===== config.mk =====
export PLATFORM = ihp-sg13g2
export DESIGN_NAME = fp_add_pipe
export DESIGN_NICKNAME = d
export VERILOG_FILES = /design/src/rtl/fp_add_pipe.sv
export SDC_FILE = /design/constraint.sdc
export NUM_CORES = 1
export LEC_CHECK = 0
export ABC_AREA = 1
export BUFFER_PORTS_ARGS = -buffer_cell sg13g2_buf_2
export CAP_MARGIN = 10
export CORE_AREA = 18 18 333 398
export CTS_CLUSTER_DIAMETER = 80
export CTS_CLUSTER_SIZE = 6
export DETAILED_ROUTE_END_ITERATION = 10
export DIE_AREA = 0 0 351 416
export PLACE_DENSITY_LB_ADDON = 0.1
export REMOVE_ABC_BUFFERS = 1
export SYNTH_ARGS = -nofsm -noshare
export SYNTH_HDL_FRONTEND = slang
export SYNTH_SLANG_ARGS = --single-unit

===== constraint.sdc =====
create_clock -name clk -period 3.5 [get_ports clk]
set_input_delay 0.525 -clock clk [delete_from_list [all_inputs] [get_ports clk]]
set_output_delay 0.525 -clock clk [all_outputs]
set_load 0.03 [all_outputs]

===== src/rtl/fp_add_pipe.sv =====
// fp_add_pipe: 3-stage IEEE-754 adder/subtractor, RNE rounding.
// clk/rst_n, in_valid/in_ready/in_a/in_b/in_sub -> out_valid/out_ready/out_sum/out_flags.
module fp_add_pipe #(
  parameter int EXP_W = 8,
  parameter int MAN_W = 23
) (
  input  logic                     clk,
  input  logic                     rst_n,
  input  logic                     in_valid,
  output logic                     in_ready,
  input  logic [EXP_W+MAN_W:0]     in_a,
  input  logic [EXP_W+MAN_W:0]     in_b,
  input  logic                     in_sub,
  output logic                     out_valid,
  input  logic                     out_ready,
  output logic [EXP_W+MAN_W:0]     out_sum,
  output logic [3:0]               out_flags
);
  localparam int W   = 1 + EXP_W + MAN_W;
  localparam int XW  = MAN_W + 4;
  localparam int LZW = $clog2(MAN_W + 5);
  localparam int EW  = EXP_W + 2;

  localparam logic [W-1:0] QNAN =
    {1'b0, {EXP_W{1'b1}}, 1'b1, {(MAN_W-1){1'b0}}};
  localparam logic [EW-1:0] EMAX = {2'b00, {EXP_W{1'b1}}};

  logic en;
  assign en       = !out_valid | out_ready;
  assign in_ready = en;

  // ---------------- S1: unpack, classify, align
  logic             sa, sb;
  logic [EXP_W-1:0] ea, eb;
  logic [MAN_W-1:0] fa, fb;
  logic a_zero, a_inf, a_nan, a_snan;
  logic b_zero, b_inf, b_nan, b_snan;

  assign sa = in_a[W-1];
  assign ea = in_a[W-2:MAN_W];
  assign fa = in_a[MAN_W-1:0];
  assign sb = in_b[W-1] ^ in_sub;
  assign eb = in_b[W-2:MAN_W];
  assign fb = in_b[MAN_W-1:0];

  // Subnormals count as zero: only the exponent is inspected.
  assign a_zero = (ea == '0);
  assign a_inf  = (&ea) && (fa == '0);
  assign a_nan  = (&ea) && (fa != '0);
  assign a_snan = a_nan && !fa[MAN_W-1];
  assign b_zero = (eb == '0);
  assign b_inf  = (&eb) && (fb == '0);
  assign b_nan  = (&eb) && (fb != '0);
  assign b_snan = b_nan && !fb[MAN_W-1];

  logic         spec;
  logic [W-1:0] spec_val;
  logic [3:0]   spec_flags;

  always_comb begin
    spec       = 1'b1;
    spec_val   = '0;
    spec_flags = '0;
    if (a_nan || b_nan) begin
      spec_val   = QNAN;
      spec_flags = {a_snan | b_snan, 3'b000};
    end else if (a_inf && b_inf && (sa != sb)) begin
      spec_val   = QNAN;
      spec_flags = 4'b1000;
    end else if (a_inf) begin
      spec_val = {sa, ea, fa};
    end else if (b_inf) begin
      spec_val = {sb, eb, fb};
    end else if (a_zero && b_zero) begin
      // Only -0 + -0 keeps the negative sign under RNE.
      spec_val = {sa & sb, {(W-1){1'b0}}};
    end else if (a_zero) begin
      spec_val = {sb, eb, fb};
    end else if (b_zero) begin
      spec_val = {sa, ea, fa};
    end else begin
      spec = 1'b0;
    end
  end

  logic             swap, sx;
  logic [EXP_W-1:0] ex, ey, dexp;
  logic [MAN_W-1:0] fx, fy;
  logic [LZW-1:0]   sh;
  logic [2*XW-1:0]  y_wide;
  logic [XW-1:0]    x_ext, y_al;

  assign swap = {eb, fb} > {ea, fa};
  assign sx   = swap ? sb : sa;
  assign ex   = swap ? eb : ea;
  assign fx   = swap ? fb : fa;
  assign ey   = swap ? ea : eb;
  assign fy   = swap ? fa : fb;
  assign dexp = ex - ey;

  // Shifts of XW or more push everything into the sticky bit.
  assign sh = (dexp > EXP_W'(XW)) ? LZW'(XW) : LZW'(dexp);
  assign y_wide = {1'b1, fy, 3'b000, {XW{1'b0}}} >> sh;
  assign y_al   = {y_wide[2*XW-1:XW+1],
                   y_wide[XW] | (|y_wide[XW-1:0])};
  assign x_ext  = {1'b1, fx, 3'b000};

  logic             s1_valid, s1_spec, s1_sign, s1_sub;
  logic [W-1:0]     s1_spec_val;
  logic [3:0]       s1_spec_flags;
  logic [EXP_W-1:0] s1_exp;
  logic [XW-1:0]    s1_x, s1_y;

  always_ff @(posedge clk or negedge rst_n) begin
    if (!rst_n) begin
      s1_valid      <= 1'b0;
      s1_spec       <= 1'b0;
      s1_spec_val   <= '0;
      s1_spec_flags <= '0;
      s1_sign       <= 1'b0;
      s1_sub        <= 1'b0;
      s1_exp        <= '0;
      s1_x          <= '0;
      s1_y          <= '0;
    end else if (en) begin
      s1_valid      <= in_valid;
      s1_spec       <= spec;
      s1_spec_val   <= spec_val;
      s1_spec_flags <= spec_flags;
      s1_sign       <= sx;
      s1_sub        <= sa ^ sb;
      s1_exp        <= ex;
      s1_x          <= x_ext;
      s1_y          <= y_al;
    end
  end

  // ---------------- S2: add / subtract magnitudes
  logic [XW:0] sum;
  assign sum = s1_sub ? ({1'b0, s1_x} - {1'b0, s1_y})
                      : ({1'b0, s1_x} + {1'b0, s1_y});

  logic             s2_valid, s2_spec, s2_sign;
  logic [W-1:0]     s2_spec_val;
  logic [3:0]       s2_spec_flags;
  logic [EXP_W-1:0] s2_exp;
  logic [XW:0]      s2_sum;

  always_ff @(posedge clk or negedge rst_n) begin
    if (!rst_n) begin
      s2_valid      <= 1'b0;
      s2_spec       <= 1'b0;
      s2_spec_val   <= '0;
      s2_spec_flags <= '0;
      s2_sign       <= 1'b0;
      s2_exp        <= '0;
      s2_sum        <= '0;
    end else if (en) begin
      s2_valid      <= s1_valid;
      s2_spec       <= s1_spec;
      s2_spec_val   <= s1_spec_val;
      s2_spec_flags <= s1_spec_flags;
      s2_sign       <= s1_sign;
      s2_exp        <= s1_exp;
      s2_sum        <= sum;
    end
  end

  // ---------------- S3: normalise, round, pack
  logic           carry, found;
  logic [LZW-1:0] lz;

  assign carry = s2_sum[XW];

  always_comb begin
    lz    = '0;
    found = 1'b0;
    for (int i = XW - 1; i >= 0; i--) begin
      if (!found && s2_sum[i]) begin
        lz    = LZW'(XW - 1 - i);
        found = 1'b1;
      end
    end
  end

  // norm drops the hidden bit: {frac, G, R, S}.
  logic [XW-2:0]    norm, shl;
  logic [EW-1:0]    e_u, e_r;
  logic             g, r, st, lsb, inc, rc;
  logic [MAN_W-1:0] frac_r;

  assign shl  = s2_sum[XW-2:0] << lz;
  assign norm = carry ? {s2_sum[XW-1:2], s2_sum[1] | s2_sum[0]}
                      : shl;
  assign e_u  = {2'b00, s2_exp} + EW'(carry) - EW'(lz);
  assign lsb  = norm[3];
  assign g    = norm[2];
  assign r    = norm[1];
  assign st   = norm[0];
  assign inc  = g & (r | st | lsb);
  // A carry out of the fraction means the mantissa rounded to 10.0.
  assign {rc, frac_r} = {1'b0, norm[XW-2:3]} + (MAN_W+1)'(inc);
  assign e_r  = e_u + EW'(rc);

  logic [W-1:0] res;
  logic [3:0]   res_flags;

  always_comb begin
    res       = '0;
    res_flags = '0;
    if (s2_spec) begin
      res       = s2_spec_val;
      res_flags = s2_spec_flags;
    end else if (s2_sum == '0) begin
      res = '0;
    end else if (e_u[EW-1] || (e_u == '0)) begin
      res       = {s2_sign, {(W-1){1'b0}}};
      res_flags = 4'b0011;
    end else if (e_r >= EMAX) begin
      res       = {s2_sign, {EXP_W{1'b1}}, {MAN_W{1'b0}}};
      res_flags = 4'b0101;
    end else begin
      res       = {s2_sign, e_r[EXP_W-1:0], frac_r};
      res_flags = {3'b000, g | r | st};
    end
  end

  always_ff @(posedge clk or negedge rst_n) begin
    if (!rst_n) begin
      out_valid <= 1'b0;
      out_sum   <= '0;
      out_flags <= '0;
    end else if (en) begin
      out_valid <= s2_valid;
      if (s2_valid) begin
        out_sum   <= res;
        out_flags <= res_flags;
      end
    end
  end

endmodule


===== ihp-sg13g2_excerpts/config.mk =====
# From ihp-sg13g2/config.mk (excerpt)
# A value set with ?= is a default, which the design's own settings replace.
export DONT_USE_CELLS += \
sg13g2_lgcp_1 \
sg13g2_sighold \
sg13g2_slgcp_1 \
sg13g2_dfrbp_2
export CORE_MARGIN ?= 17.5
export PLACE_DENSITY ?= 0.65
export MIN_ROUTING_LAYER    ?= Metal2
export MAX_ROUTING_LAYER    ?= Metal5

===== ihp-sg13g2_excerpts/tech.lef =====
# From ihp-sg13g2/lef/sg13g2_tech.lef (excerpt)
LAYER Metal2
  TYPE ROUTING ;
  DIRECTION VERTICAL ;
  PITCH 0.48 ;
  WIDTH 0.20 ;
END Metal2
LAYER Metal3
  TYPE ROUTING ;
  DIRECTION HORIZONTAL ;
  PITCH 0.42 ;
  WIDTH 0.20 ;
END Metal3
LAYER Metal4
  TYPE ROUTING ;
  DIRECTION VERTICAL ;
  PITCH 0.48 ;
  WIDTH 0.20 ;
END Metal4
LAYER Metal5
  TYPE ROUTING ;
  DIRECTION HORIZONTAL ;
  PITCH 0.42 ;
  WIDTH 0.20 ;
END Metal5
# From ihp-sg13g2/lef/sg13g2_stdcell.lef (excerpt)
SITE CoreSite
  CLASS CORE ;
  SIZE 0.48 BY 3.78 ;
END CoreSite

===== ihp-sg13g2_excerpts/setRC.tcl =====
# From ihp-sg13g2/setRC.tcl (excerpt)
# Resistance in kohm and capacitance in pF, per um of wire. Final timing uses extracted values instead.
set_layer_rc -layer Metal2 -resistance 2.53519E-03 -capacitance 1.69121E-04
set_layer_rc -layer Metal3 -resistance 1.54329E-03 -capacitance 1.82832E-04
set_layer_rc -layer Metal4 -resistance 6.31424E-04 -capacitance 1.66454E-04
set_layer_rc -layer Metal5 -resistance 6.84051E-04 -capacitance 8.57431E-05
set_wire_rc -signal -resistance 2.07259E-03 -capacitance 1.73072E-04
set_wire_rc -clock -resistance 2.48603E-03 -capacitance 1.44812E-04

===== ihp-sg13g2_excerpts/cells.lib =====
/* An excerpt, not the whole library; the values are those that the flow read. It holds, for a
   selection of cell families, the type with the most instances after synthesis of the first run.
   Some cells of the worst setup path after layout of the first run are included. Delay tables are
   given for some arcs of that path, cut to the rows and columns near its slews and loads. The other
   tables are samples, cut to their first index points. Other cells, attributes and tables are
   omitted. */
/* ihp-sg13g2/lib/sg13g2_stdcell_typ_1p20V_25C.lib */
library (sg13g2_stdcell_typ_1p20V_25C) {
  delay_model : table_lookup;
  capacitive_load_unit (1,pf);
  leakage_power_unit : "1pW";
  time_unit : "1ns";
  voltage_unit : "1V";
  input_threshold_pct_fall : 50;
  input_threshold_pct_rise : 50;
  nom_temperature : 25;
  nom_voltage : 1.2;
  output_threshold_pct_fall : 50;
  output_threshold_pct_rise : 50;
  slew_lower_threshold_pct_fall : 20;
  slew_lower_threshold_pct_rise : 20;
  slew_upper_threshold_pct_fall : 80;
  slew_upper_threshold_pct_rise : 80;
  operating_conditions (sg13g2_stdcell_typ_1p20V_25C) {
    process : 1;
    temperature : 25;
    voltage : 1.2;
  }
  power_lut_template (POWER_7x7ds1) {
    variable_1 : input_transition_time;
    variable_2 : total_output_net_capacitance;
  }
  lu_table_template (TIMING_DELAY_7x7ds1) {
    variable_1 : input_net_transition;
    variable_2 : total_output_net_capacitance;
  }
  cell (sg13g2_buf_8) {
    area : 23.5872;
    pin (X) {
      direction : "output";
      function : "A";
      timing () {
        related_pin : "A";
        timing_sense : positive_unate;
        timing_type : combinational;
        cell_rise (TIMING_DELAY_7x7ds1) {
          index_1 ("0.0186, 0.0966");
          index_2 ("0.001, 0.1872");
          values ( \
            "0.0558704, 0.128711", \
            "0.0936785, 0.167695" \
          );
        }
      }
    }
    pin (A) {
      direction : "input";
      capacitance : 0.00856578;
    }
  }
  cell (sg13g2_dfrbpq_2) {
    area : 50.8032;
    pin (Q) {
      direction : "output";
      function : "IQ";
      timing () {
        related_pin : "CLK";
        timing_sense : non_unate;
        timing_type : rising_edge;
        cell_fall (TIMING_DELAY_7x7ds1) {
          index_1 ("0.0186, 0.0966");
          index_2 ("0.001, 0.0468");
          values ( \
            "0.166796, 0.229169", \
            "0.204373, 0.266674" \
          );
        }
      }
    }
    pin (CLK) {
      direction : "input";
      capacitance : 0.00277906;
    }
    pin (D) {
      direction : "input";
      capacitance : 0.00142328;
    }
    pin (RESET_B) {
      direction : "input";
      capacitance : 0.00513072;
    }
    ff (IQ,IQN) {
      clear : "RESET_B'";
      clocked_on : "CLK";
      next_state : "D";
    }
  }
  cell (sg13g2_inv_1) {
    area : 5.4432;
    cell_leakage_power : 63.0032;
    pin (Y) {
      direction : "output";
      function : "!(A)";
    }
    pin (A) {
      direction : "input";
      capacitance : 0.00286745;
    }
  }
  cell (sg13g2_nand2_1) {
    area : 7.2576;
    cell_leakage_power : 81.2456;
    pin (Y) {
      direction : "output";
      function : "!(A*B)";
      internal_power () {
        related_pin : "B";
        rise_power (POWER_7x7ds1) {
          index_1 ("0.0186, 0.0966");
          index_2 ("0.001, 0.0234, 0.039");
          values ( \
            "0.00191815, 0.00206323, 0.00203896", \
            "0.00176814, 0.00192937, 0.00193448" \
          );
        }
      }
    }
    pin (A) {
      direction : "input";
      capacitance : 0.00288593;
    }
    pin (B) {
      direction : "input";
      capacitance : 0.00297812;
    }
  }
  cell (sg13g2_nand2b_1) {
    area : 9.072;
    pin (Y) {
      direction : "output";
      function : "!(!A_N*B)";
      timing () {
        related_pin : "B";
        timing_sense : negative_unate;
        timing_type : combinational;
        cell_fall (TIMING_DELAY_7x7ds1) {
          index_1 ("0.0186, 0.0966");
          index_2 ("0.001, 0.0234");
          values ( \
            "0.0378554, 0.132506", \
            "0.0611691, 0.167966" \
          );
        }
      }
    }
    pin (A_N) {
      direction : "input";
      capacitance : 0.00224218;
    }
    pin (B) {
      direction : "input";
      capacitance : 0.00302537;
    }
  }
  cell (sg13g2_nor2_2) {
    area : 10.8864;
    pin (Y) {
      direction : "output";
      function : "!(A+B)";
      timing () {
        related_pin : "A";
        timing_sense : negative_unate;
        timing_type : combinational;
        cell_fall (TIMING_DELAY_7x7ds1) {
          index_1 ("0.0186, 0.0966");
          index_2 ("0.001, 0.0234");
          values ( \
            "0.0236448, 0.0508169", \
            "0.0488899, 0.091966" \
          );
        }
      }
    }
    pin (A) {
      direction : "input";
      capacitance : 0.00580332;
    }
    pin (B) {
      direction : "input";
      capacitance : 0.00560432;
    }
  }
  cell (sg13g2_o21ai_1) {
    area : 9.072;
    cell_leakage_power : 126.64;
    pin (Y) {
      direction : "output";
      function : "!((A1+A2)*B1)";
    }
    pin (A1) {
      direction : "input";
      capacitance : 0.00337155;
    }
    pin (A2) {
      direction : "input";
      capacitance : 0.0033406;
    }
    pin (B1) {
      direction : "input";
      capacitance : 0.00320963;
    }
  }
}

=== Use of the excerpt's cells after synthesis of the first run ===
{| class="wikitable"
|+ Instances and area
! library cell !! number !! area of all instances (µm²)
|-
| nand2_1 || 379 || 2750.6
|-
| o21ai_1 || 265 || 2404.1
|-
| inv_1 || 260 || 1415.2
|-
| nand2b_1 || 45 || 408.2
|-
| buf_8 || 13 || 306.6
|-
| nor2_2 || 11 || 119.8
|-
| types not in the excerpt (27) || 1473 || 21993.1
|-
| total || 2446 || 29397.6
|}

=== Worst setup path after layout of the first run, arc by arc ===
Loads are pin plus wire capacitance. Wire resistance can move a delay away from a plain table lookup.

* Kind: register to register
* Clock arrival at the launching flip-flop: 0.2683 ns

{| class="wikitable"
|+ Arcs
! library cell !! arc !! edge in and out !! input wire delay (ns) !! input slew (ns) !! load capacitance (pF) !! arc delay (ns)
|-
| dfrbpq_2 || CLK to Q || rise to fall || 0.0000 || 0.0217 || 0.0126 || 0.1840
|-
| nor2_2 || A to Y || fall to rise || 0.0001 || 0.0326 || 0.0112 || 0.0745
|-
| nand3_1 || B to Y || rise to fall || 0.0001 || 0.0636 || 0.0134 || 0.1457
|-
| nor3_2 || C to Y || fall to rise || 0.0001 || 0.1334 || 0.0289 || 0.2104
|-
| buf_2 || A to X || rise to rise || 0.0007 || 0.2173 || 0.0135 || 0.1476
|-
| nand3_1 || A to Y || rise to fall || 0.0001 || 0.0453 || 0.0037 || 0.0697
|-
| nand2_1 || A to Y || fall to rise || 0.0000 || 0.0670 || 0.0071 || 0.0570
|-
| nor2_2 || A to Y || rise to fall || 0.0001 || 0.0474 || 0.0143 || 0.0524
|-
| nand2_2 || A to Y || fall to rise || 0.0003 || 0.0371 || 0.0230 || 0.0592
|-
| buf_8 || A to X || rise to rise || 0.0003 || 0.0612 || 0.0276 || 0.0869
|-
| nand2_2 || A to Y || rise to fall || 0.0004 || 0.0284 || 0.0153 || 0.0626
|-
| nand2_2 || B to Y || fall to rise || 0.0002 || 0.0622 || 0.0074 || 0.0488
|-
| [16 not listed] || - || - || - || - || - || -
|-
| nor3_2 || C to Y || fall to rise || 0.0009 || 0.0345 || 0.0141 || 0.1105
|-
| buf_2 || A to X || rise to rise || 0.0002 || 0.1222 || 0.0094 || 0.1146
|-
| nand2_2 || A to Y || rise to fall || 0.0001 || 0.0345 || 0.0093 || 0.0510
|-
| nor3_2 || A to Y || fall to rise || 0.0001 || 0.0562 || 0.0092 || 0.1188
|-
| nand2b_1 || B to Y || rise to fall || 0.0001 || 0.0948 || 0.0113 || 0.1094
|-
| nand2_2 || A to Y || fall to rise || 0.0001 || 0.0821 || 0.0080 || 0.0486
|-
| nand3_1 || A to Y || rise to fall || 0.0001 || 0.0386 || 0.0146 || 0.1351
|-
| nand2_1 || B to Y || fall to rise || 0.0002 || 0.1406 || 0.0034 || 0.0700
|-
| nand3_1 || A to Y || rise to fall || 0.0000 || 0.0500 || 0.0046 || 0.0765
|-
| buf_4 || A to X || fall to fall || 0.0000 || 0.0825 || 0.0243 || 0.1092
|-
| buf_8 || A to X || fall to fall || 0.0007 || 0.0340 || 0.0430 || 0.0849
|-
| nand2_2 || A to Y || fall to rise || 0.0009 || 0.0309 || 0.0031 || 0.0266
|}

* Data arrival time: 4.0873 ns
* Required time: 3.6627 ns
* Path slack: -0.4246 ns

==> results of run 1 <==
[metrics by stage]
stage	cell area [µm²]	setup slack [ns]	hold WS, ns
global placement	34200	-0.665	0.285
floorplan	27500	-4.29	0.267
detailed placement	34200	-0.636	0.286
CTS	37400	-0.355	0.294
finish	38500	-0.425	0.290
global route	38500	-0.718	0.291
[worst min path at each step]
stage                                startpoint  slack (ns)                     endpoint
detailed placement     out_flags[0]$_DFFE_PN0P_        0.29     out_flags[0]$_DFFE_PN0P_
global route         s1_spec_val[8]$_DFFE_PN0P_        0.29   s2_spec_val[8]$_DFFE_PN0P_
floorplan            s1_spec_val[0]$_DFFE_PN0P_        0.27   s1_spec_val[0]$_DFFE_PN0P_
CTS                    out_flags[0]$_DFFE_PN0P_        0.29     out_flags[0]$_DFFE_PN0P_
global placement    s2_spec_val[26]$_DFFE_PN0P_        0.28  s2_spec_val[26]$_DFFE_PN0P_
finish              s1_spec_val[14]$_DFFE_PN0P_        0.29  s1_spec_val[14]$_DFFE_PN0P_
[layout by cell type, fill, tap and decap left out, types with 12 or more instances in the layout]
cell,count
nand2b_1,43
buf_16,55
buf_4,25
inv_2,18
nor2b_1,28
inv_1,247
a21oi_1,191
dfrbpq_1,196
mux2_1,36
nand3_1,235
nor3_2,12
buf_1,728
o21ai_1,265
xnor2_1,40
xor2_1,21
buf_8,36
a22oi_1,77
nor4_1,20
nand2_2,101
buf_2,163
nor2_1,211
nor3_1,41
nand2_1,308
nor2_2,32
nand4_1,24
and2_1,12
a21oi_2,17
[tightest hold or removal path: stages, from the launching register on]
cell and delay [ns]:
dfrbpq_1 0.17, nand2_1 0.04, o21ai_1 0.04
[cells in the mapped netlist]
master and instances:
a21o_1 9, a21oi_1 205, a21oi_2 3, a221oi_1 3, a22oi_1 77, and2_1 15, and3_1 6, buf_1 181
buf_2 15, buf_4 12, buf_8 13, dfrbpq_1 205, inv_1 260, inv_2 3, inv_4 2, mux2_1 36
nand2_1 379, nand2_2 30, nand2b_1 45, nand3_1 235, nand3b_1 11, nand4_1 24, nor2_1 232, nor2_2 11
nor2b_1 30, nor3_1 44, nor3_2 9, nor4_1 23, o21ai_1 265, or2_1 1, or4_1 1, xnor2_1 40
xor2_1 21
[registers in the layout, summed over array words and instances (netlist names), 4 cells and up]
signal / flops
s1_y: 27
out_flags: 4
s1_exp: 8
s1_spec_val: 32
s2_spec_val: 32
out_sum: 32
s1_x: 24
s2_sum: 28
s2_exp: 8
[routing by layer]
metal,GRT usage (%),vias up,share of wire [%]
Metal2,20.3,8639,54
Metal5,0,-,0.024
Metal4,0.236,2,3.2
Metal1,-,9811,-
Metal3,12.8,387,43
[layout make-up]
type / count / area (µm²) / share of cell area (%)
multi-input combinational: 1755 / 16500 / 42.7
sequential: 205 / 10100 / 26.1
timing repair buffer: 958 / 8250 / 21.4
clock buffer: 49 / 2220 / 5.77
inverter: 265 / 1510 / 3.91
clock inverter: 6 / 41.7 / 0.108
[power groups by stage]
stage / clock network (µW) / logic (µW) / registers [µW]
floorplan: 0 / 2820 / 4380
global placement: 0 / 5440 / 4200
detailed placement: 0 / 5410 / 4210
CTS: 2940 / 5660 / 4200
global route: 3040 / 6520 / 4250
finish: 2910 / 5830 / 4190
[cell families (layout without fill, tap and decap cells)]
kind of cell	count (synthesis)	in the layout	synth area share (%)
AND/OR/NAND/NOR	1096	1096	31.0
buffers and inverters	486	1278	11.5
XOR/XNOR	61	61	3.01
flip-flops	205	205	34.2
AO/OA/AOI/OAI	562	562	18.0
multiplexers	36	36	2.22
[timing repair]
action | CTS | global route
endpoints found under the setup margin | 58 | 65
gates resized for setup | 65 | 174
setup buffers | 87 | 51
gates cloned | 0 | 0
pin swaps | 33 | 116
==> out/results.ini, run 1 <==
[status]
status = finished, violations left
violations = negative setup slack

[cells_and_area]
layout-drive-gt1-share_pct = 15.0
final_cells = 3238
antenna_cells = 0
fill_cells = 8317
syn2layout_area_growth_pct = 31.1
final_util_pct = 32.4
nets = 3299

[critical_path]
reg2reg_depth = 39
path_class = reg -> reg
rr_endpoint = out_sum[28]$_DFFE_PN0P_
cpPeakStageDelay_ns = 0.21
cp-start-kind = flip-flop
worstPathArrival_ns = 4.09
cp_num_cells = 39
endpoint = out_sum[28]$_DFFE_PN0P_
crit_family = simple AND/OR/NAND/NOR gates
cp-end-kind = flip-flop
crit_path_start = s2_sum[24]$_DFFE_PN0P_
required_ns = 3.66
critPathBufInv = 8
r2r_start = s2_sum[24]$_DFFE_PN0P_
crit_top_cell = nand2_2
cp_slowest_cell = nor3_2
r2r_setup_slack_ns = -0.42
worstPathMaxFanout = 6

[pwr]
internal-power_uw = 8380
power_frac_seq_pct = 32.4
clockPowerShare_pct = 22.5
ir_drop_mv = 8.01
p_leak_uw = 5.16
switchingPower_uw = 4550
p_per_area_nw_per_um2 = 336
swShare_pct = 35.2
p_total_uw = 12900
comb_power_share_pct = 45.1

[routing]
route.metal3.wl_mm = 39.6
antenna_left = 0
via_per_inst = 5.82
wl_per_cell_um = 28.6
drt_iter0_markers = 1024
num_vias = 18800
drc = 0
wirelength_mm = 92.5
first_pass_iters = 5
wl_metal2_mm = 49.9
route.metal4.wl_mm = 2.99

[logic_synthesis]
synth_top_cell_area_share_pct = 34.2
yosys-top-cells-area = dfrbpq_1 (34%), nand2_1 (9.4%), o21ai_1 (8.2%)
seq_area_frac_synth_pct = 34.2
ys_ff_latch = 205
avgSynthCellArea_um2 = 12.0
synth.distinct_cells = 33
yosysTopAreaCell = dfrbpq_1
synthesis.area_um2 = 29400
synth_cells = 2446
yosysWarnings = 1

[timing]
finalSetupTns_ns = -12.73
rsz0062_at_grt = yes
finalMaxSlewViolations = 0
finalSetupViolCount = 34
timing.fmax_ghz = 0.255
min_period_over_period_pct = 112
fin_ws_ns = -0.425
fin_skew_ns = 0.0121
layout_min_cycle_time_ns = 3.92
relSlewSlack_pct = 78.9
drv_fanout = 0
hold_violations = 0
tightest_slew_ns = 0.530

[floorplanning]
initial_core_util_pct = 24.7
rows = 100
design.die.area_um2 = 146000
die_h_um = 416
ios = 107
die_w_um = 351
core_area_um2 = 119000
taps = 0

[global_routing]
grt.total_usage_pct = 8.17
grt_pass1_vias = 19300
grt_pass1_wl_mm = 137
overflow = 0
grt_start_max_net_pins = 9
antenna_found_initial = 0

[clocking]
hold_buffers = 0
cts.sinks = 205
worstSkewPairLatency_ns = 0.28
cts.clk_slew.worst_paths_ns = 0.02
cts_max_level = 3
cts_tree = built
cts_buffers = 45
clockBufferDepth = 3
root_buffer = buf_16

[placed_design]
dpl.cell_count = 3067
io_buffers = 106
place_congestion = 0.538
dp_hpwl_mm = 78.6

[flow_run]
timing.max_cap.violations = 0

[worst_hold_path]
hp-class = reg -> reg
hold-path-cell-count = 2

(Power assumes the default switching activity.)
==> run 2, diff against run 1 <==
- ABC_AREA: 1 -> default
- CORE_AREA: 18 18 333 398 -> 18 18 351 420
- DIE_AREA: 0 0 351 416 -> 0 0 369 438
==> run 2 against run 1 <==
Wire length up 9.8%. Global-route usage decreased by 0.13 points. Cell count is 10% lower. Combinational power hardly changed. Synthesized cell count decreased by 2.0%. The flow now finishes without violations. Flip-flop and latch count stayed put. Largest cell class unchanged. Setup slack improved by 0.48 ns. First-iteration DRC count grew 21%.
==> out/results.ini, run 2 <==
[status]
status = completed

[floorplanning]
rows = 106
die_h_um = 438
ios = 107
design.die.area_um2 = 162000
taps = 0
core_area_um2 = 133000
initial_core_util_pct = 24.7
die_w_um = 369

[placed_design]
place_congestion = 0.529
dp_hpwl_mm = 86.2
io_buffers = 106

[logic_synthesis]
synth_ff_type = dfrbpq_1
synth.distinct_cells = 41
synthesis.area_um2 = 33000
yosys-top-cells-area = dfrbpq_1 (30%), mux2_1 (7.2%), o21ai_1 (6.9%)
ys_ff_latch = 205
yosysTopAreaCell = dfrbpq_1
seq_area_frac_synth_pct = 30.5
avgSynthCellArea_um2 = 13.7
synth_top_cell_area_share_pct = 30.5
synthTopCellsByCount = o21ai_1 (249), buf_1 (237), nand2_1 (222)
synth_most_common_cell = o21ai_1
yosysWarnings = 1
synth_cells = 2398

[timing]
relSlewSlack_pct = 79.5
layout_min_cycle_time_ns = 3.45
fin_skew_ns = 0.00547
holdWs_ns = 0.282
finalMaxSlewViolations = 0
drv_fanout = 0
tightest_slew_ns = 0.514
finalSetupViolCount = 0
min_period_over_period_pct = 98.5
finalSetupTns_ns = 0
rsz0062_at_grt = yes
timing.fmax_ghz = 0.290
hold_violations = 0

[critical_path]
crit_top_cell = buf_1
cpPeakStageDelay_ns = 0.23
required_ns = 3.65
cp-end-kind = flip-flop
cp-start-kind = input pin
cp_slowest_cell = mux4_1
worstPathArrival_ns = 3.60
path_class = in -> reg
worstPathMaxFanout = 7

[routing]
route.metal3.wl_mm = 43.2
wl_metal2_mm = 54.4
first_pass_iters = 5
antenna_left = 0
route.metal4.wl_mm = 3.99
via_per_inst = 6.52
wirelength_mm = 102
drt_iter0_markers = 1244
num_vias = 18900
drc = 0
wl_per_cell_um = 34.9

[clocking]
worstSkewPairLatency_ns = 0.27
cts.sinks = 205
cts_buffers = 46
root_buffer = buf_16
clockBufferDepth = 3
hold_buffers = 0
cts_tree = built
cts.clk_slew.worst_paths_ns = 0.02
cts_max_level = 3

[cells_and_area]
layout-drive-gt1-share_pct = 11.3
layout_common_cells = buf_1 (576), o21ai_1 (249), nand2_1 (221), dfrbpq_1 (200), a21oi_1 (181)
layout_commonest_cell = buf_1
antenna_cells = 0
reg.largest.list = out_sum: 32 flops, s1_spec_val: 32 flops, s2_spec_val: 32 flops
syn2layout_area_growth_pct = 18.4
nets = 2968

[pwr]
p_leak_uw = 6.04
p_per_area_nw_per_um2 = 336
ir_drop_mv = 5.91

[global_routing]
grt_pass1_wl_mm = 148
antenna_found_initial = 0
grt.total_usage_pct = 8.04
grt_start_max_net_pins = 9
grt_pass1_vias = 19300
overflow = 0

[worst_hold_path]
hp-class = reg -> reg

[flow_run]
timing.max_cap.violations = 0

[run 2: logic make-up (layout without fill, tap and decap cells)]
| kind of cell | after synthesis | in the layout | synth area share, % |
|---|---|---|---|
| flops | 205 | 205 | 30.5 |
| compound gates | 619 | 619 | 19.0 |
| simple gates | 869 | 869 | 23.3 |
| mux | 173 | 173 | 12.1 |
| buf+inv | 441 | 949 | 11.2 |
| xor+xnor | 91 | 91 | 4.01 |
[run 2: path summary, 6_finish.rpt]
kind / start / end / slack, ns / cells past startpoint
setup / recovery: in_a[30] / s1_y[0]$_DFFE_PN0P_ / 0.05 / 31
hold / removal: out_flags[1]$_DFFE_PN0P_ / out_flags[1]$_DFFE_PN0P_ / 0.28 / 2
setup reg to reg: s2_sum[19]$_DFFE_PN0P_ / out_sum[25]$_DFFE_PN0P_ / 0.13 / 24
hold reg to reg: out_flags[1]$_DFFE_PN0P_ / out_flags[1]$_DFFE_PN0P_ / 0.28 / 2
max in group asynchronous: rst_n / out_sum[27]$_DFFE_PN0P_ / 2.05 / 5
min in group asynchronous: rst_n / s2_sum[15]$_DFFE_PN0P_ / 0.53 / 1
[run 2: per-layer routing]
layer	GRT usage (%)	share of wire, %
Metal4	0.310	3.9
Metal5	0	0.047
Metal3	12.2	43
Metal2	20.5	54
[run 2: timing repair]
| item | CTS | global route |
|---|---|---|
| pin swaps | 7 | 49 |
| gates resized for setup | 4 | 68 |
| endpoints found under the setup margin | 30 | 58 |
| setup buffers | 3 | 57 |
| endpoints found under the hold margin | 0 | 0 |
| gates cloned | 0 | 0 |
[run 2: where the power goes]
group	total [µW]	switching (µW)	internal, µW
logic	5850	3320	2530
registers	4300	361	3940
clock network	2950	865	2080
[run 2: per-stage QoR]
stage / cells / power, µW / worst slack (ns) / utilization (%) / area, µm²
5_1_grt: 2906 / 13900 / -0.132 / 29.3 / 39000
6_report: 2906 / 13100 / 0.0521 / 29.3 / 39000
3_3_place_gp: 2792 / 10000 / -0.385 / 26.9 / 35900
4_1_cts: 2850 / 13000 / 0.00234 / 28.7 / 38300
2_1_floorplan: 2068 / 7690 / -4.30 / - / 29900
3_5_place_dp: 2792 / 10000 / -0.421 / 26.9 / 35900
[run 2: final cells by class]
| cell class | count | area (µm²) |
|---|---|---|
| Fill cell | 9285 | 94200 |
| Multi-Input combinational cell | 1752 | 19400 |
| Sequential cell | 205 | 10100 |
| Timing Repair Buffer | 783 | 6620 |
| Clock buffer | 51 | 2270 |
| Inverter | 111 | 615 |
| Clock inverter | 4 | 34.5 |
[run 2: critical path, delay by kind of cell]
family | cells | cell delay, ns
multiplexers | 2 | 0.38
XOR/XNOR | 1 | 0.12
AO/OA/AOI/OAI | 2 | 0.22
buffers and inverters | 18 | 1.36
AND/OR/NAND/NOR | 8 | 0.98
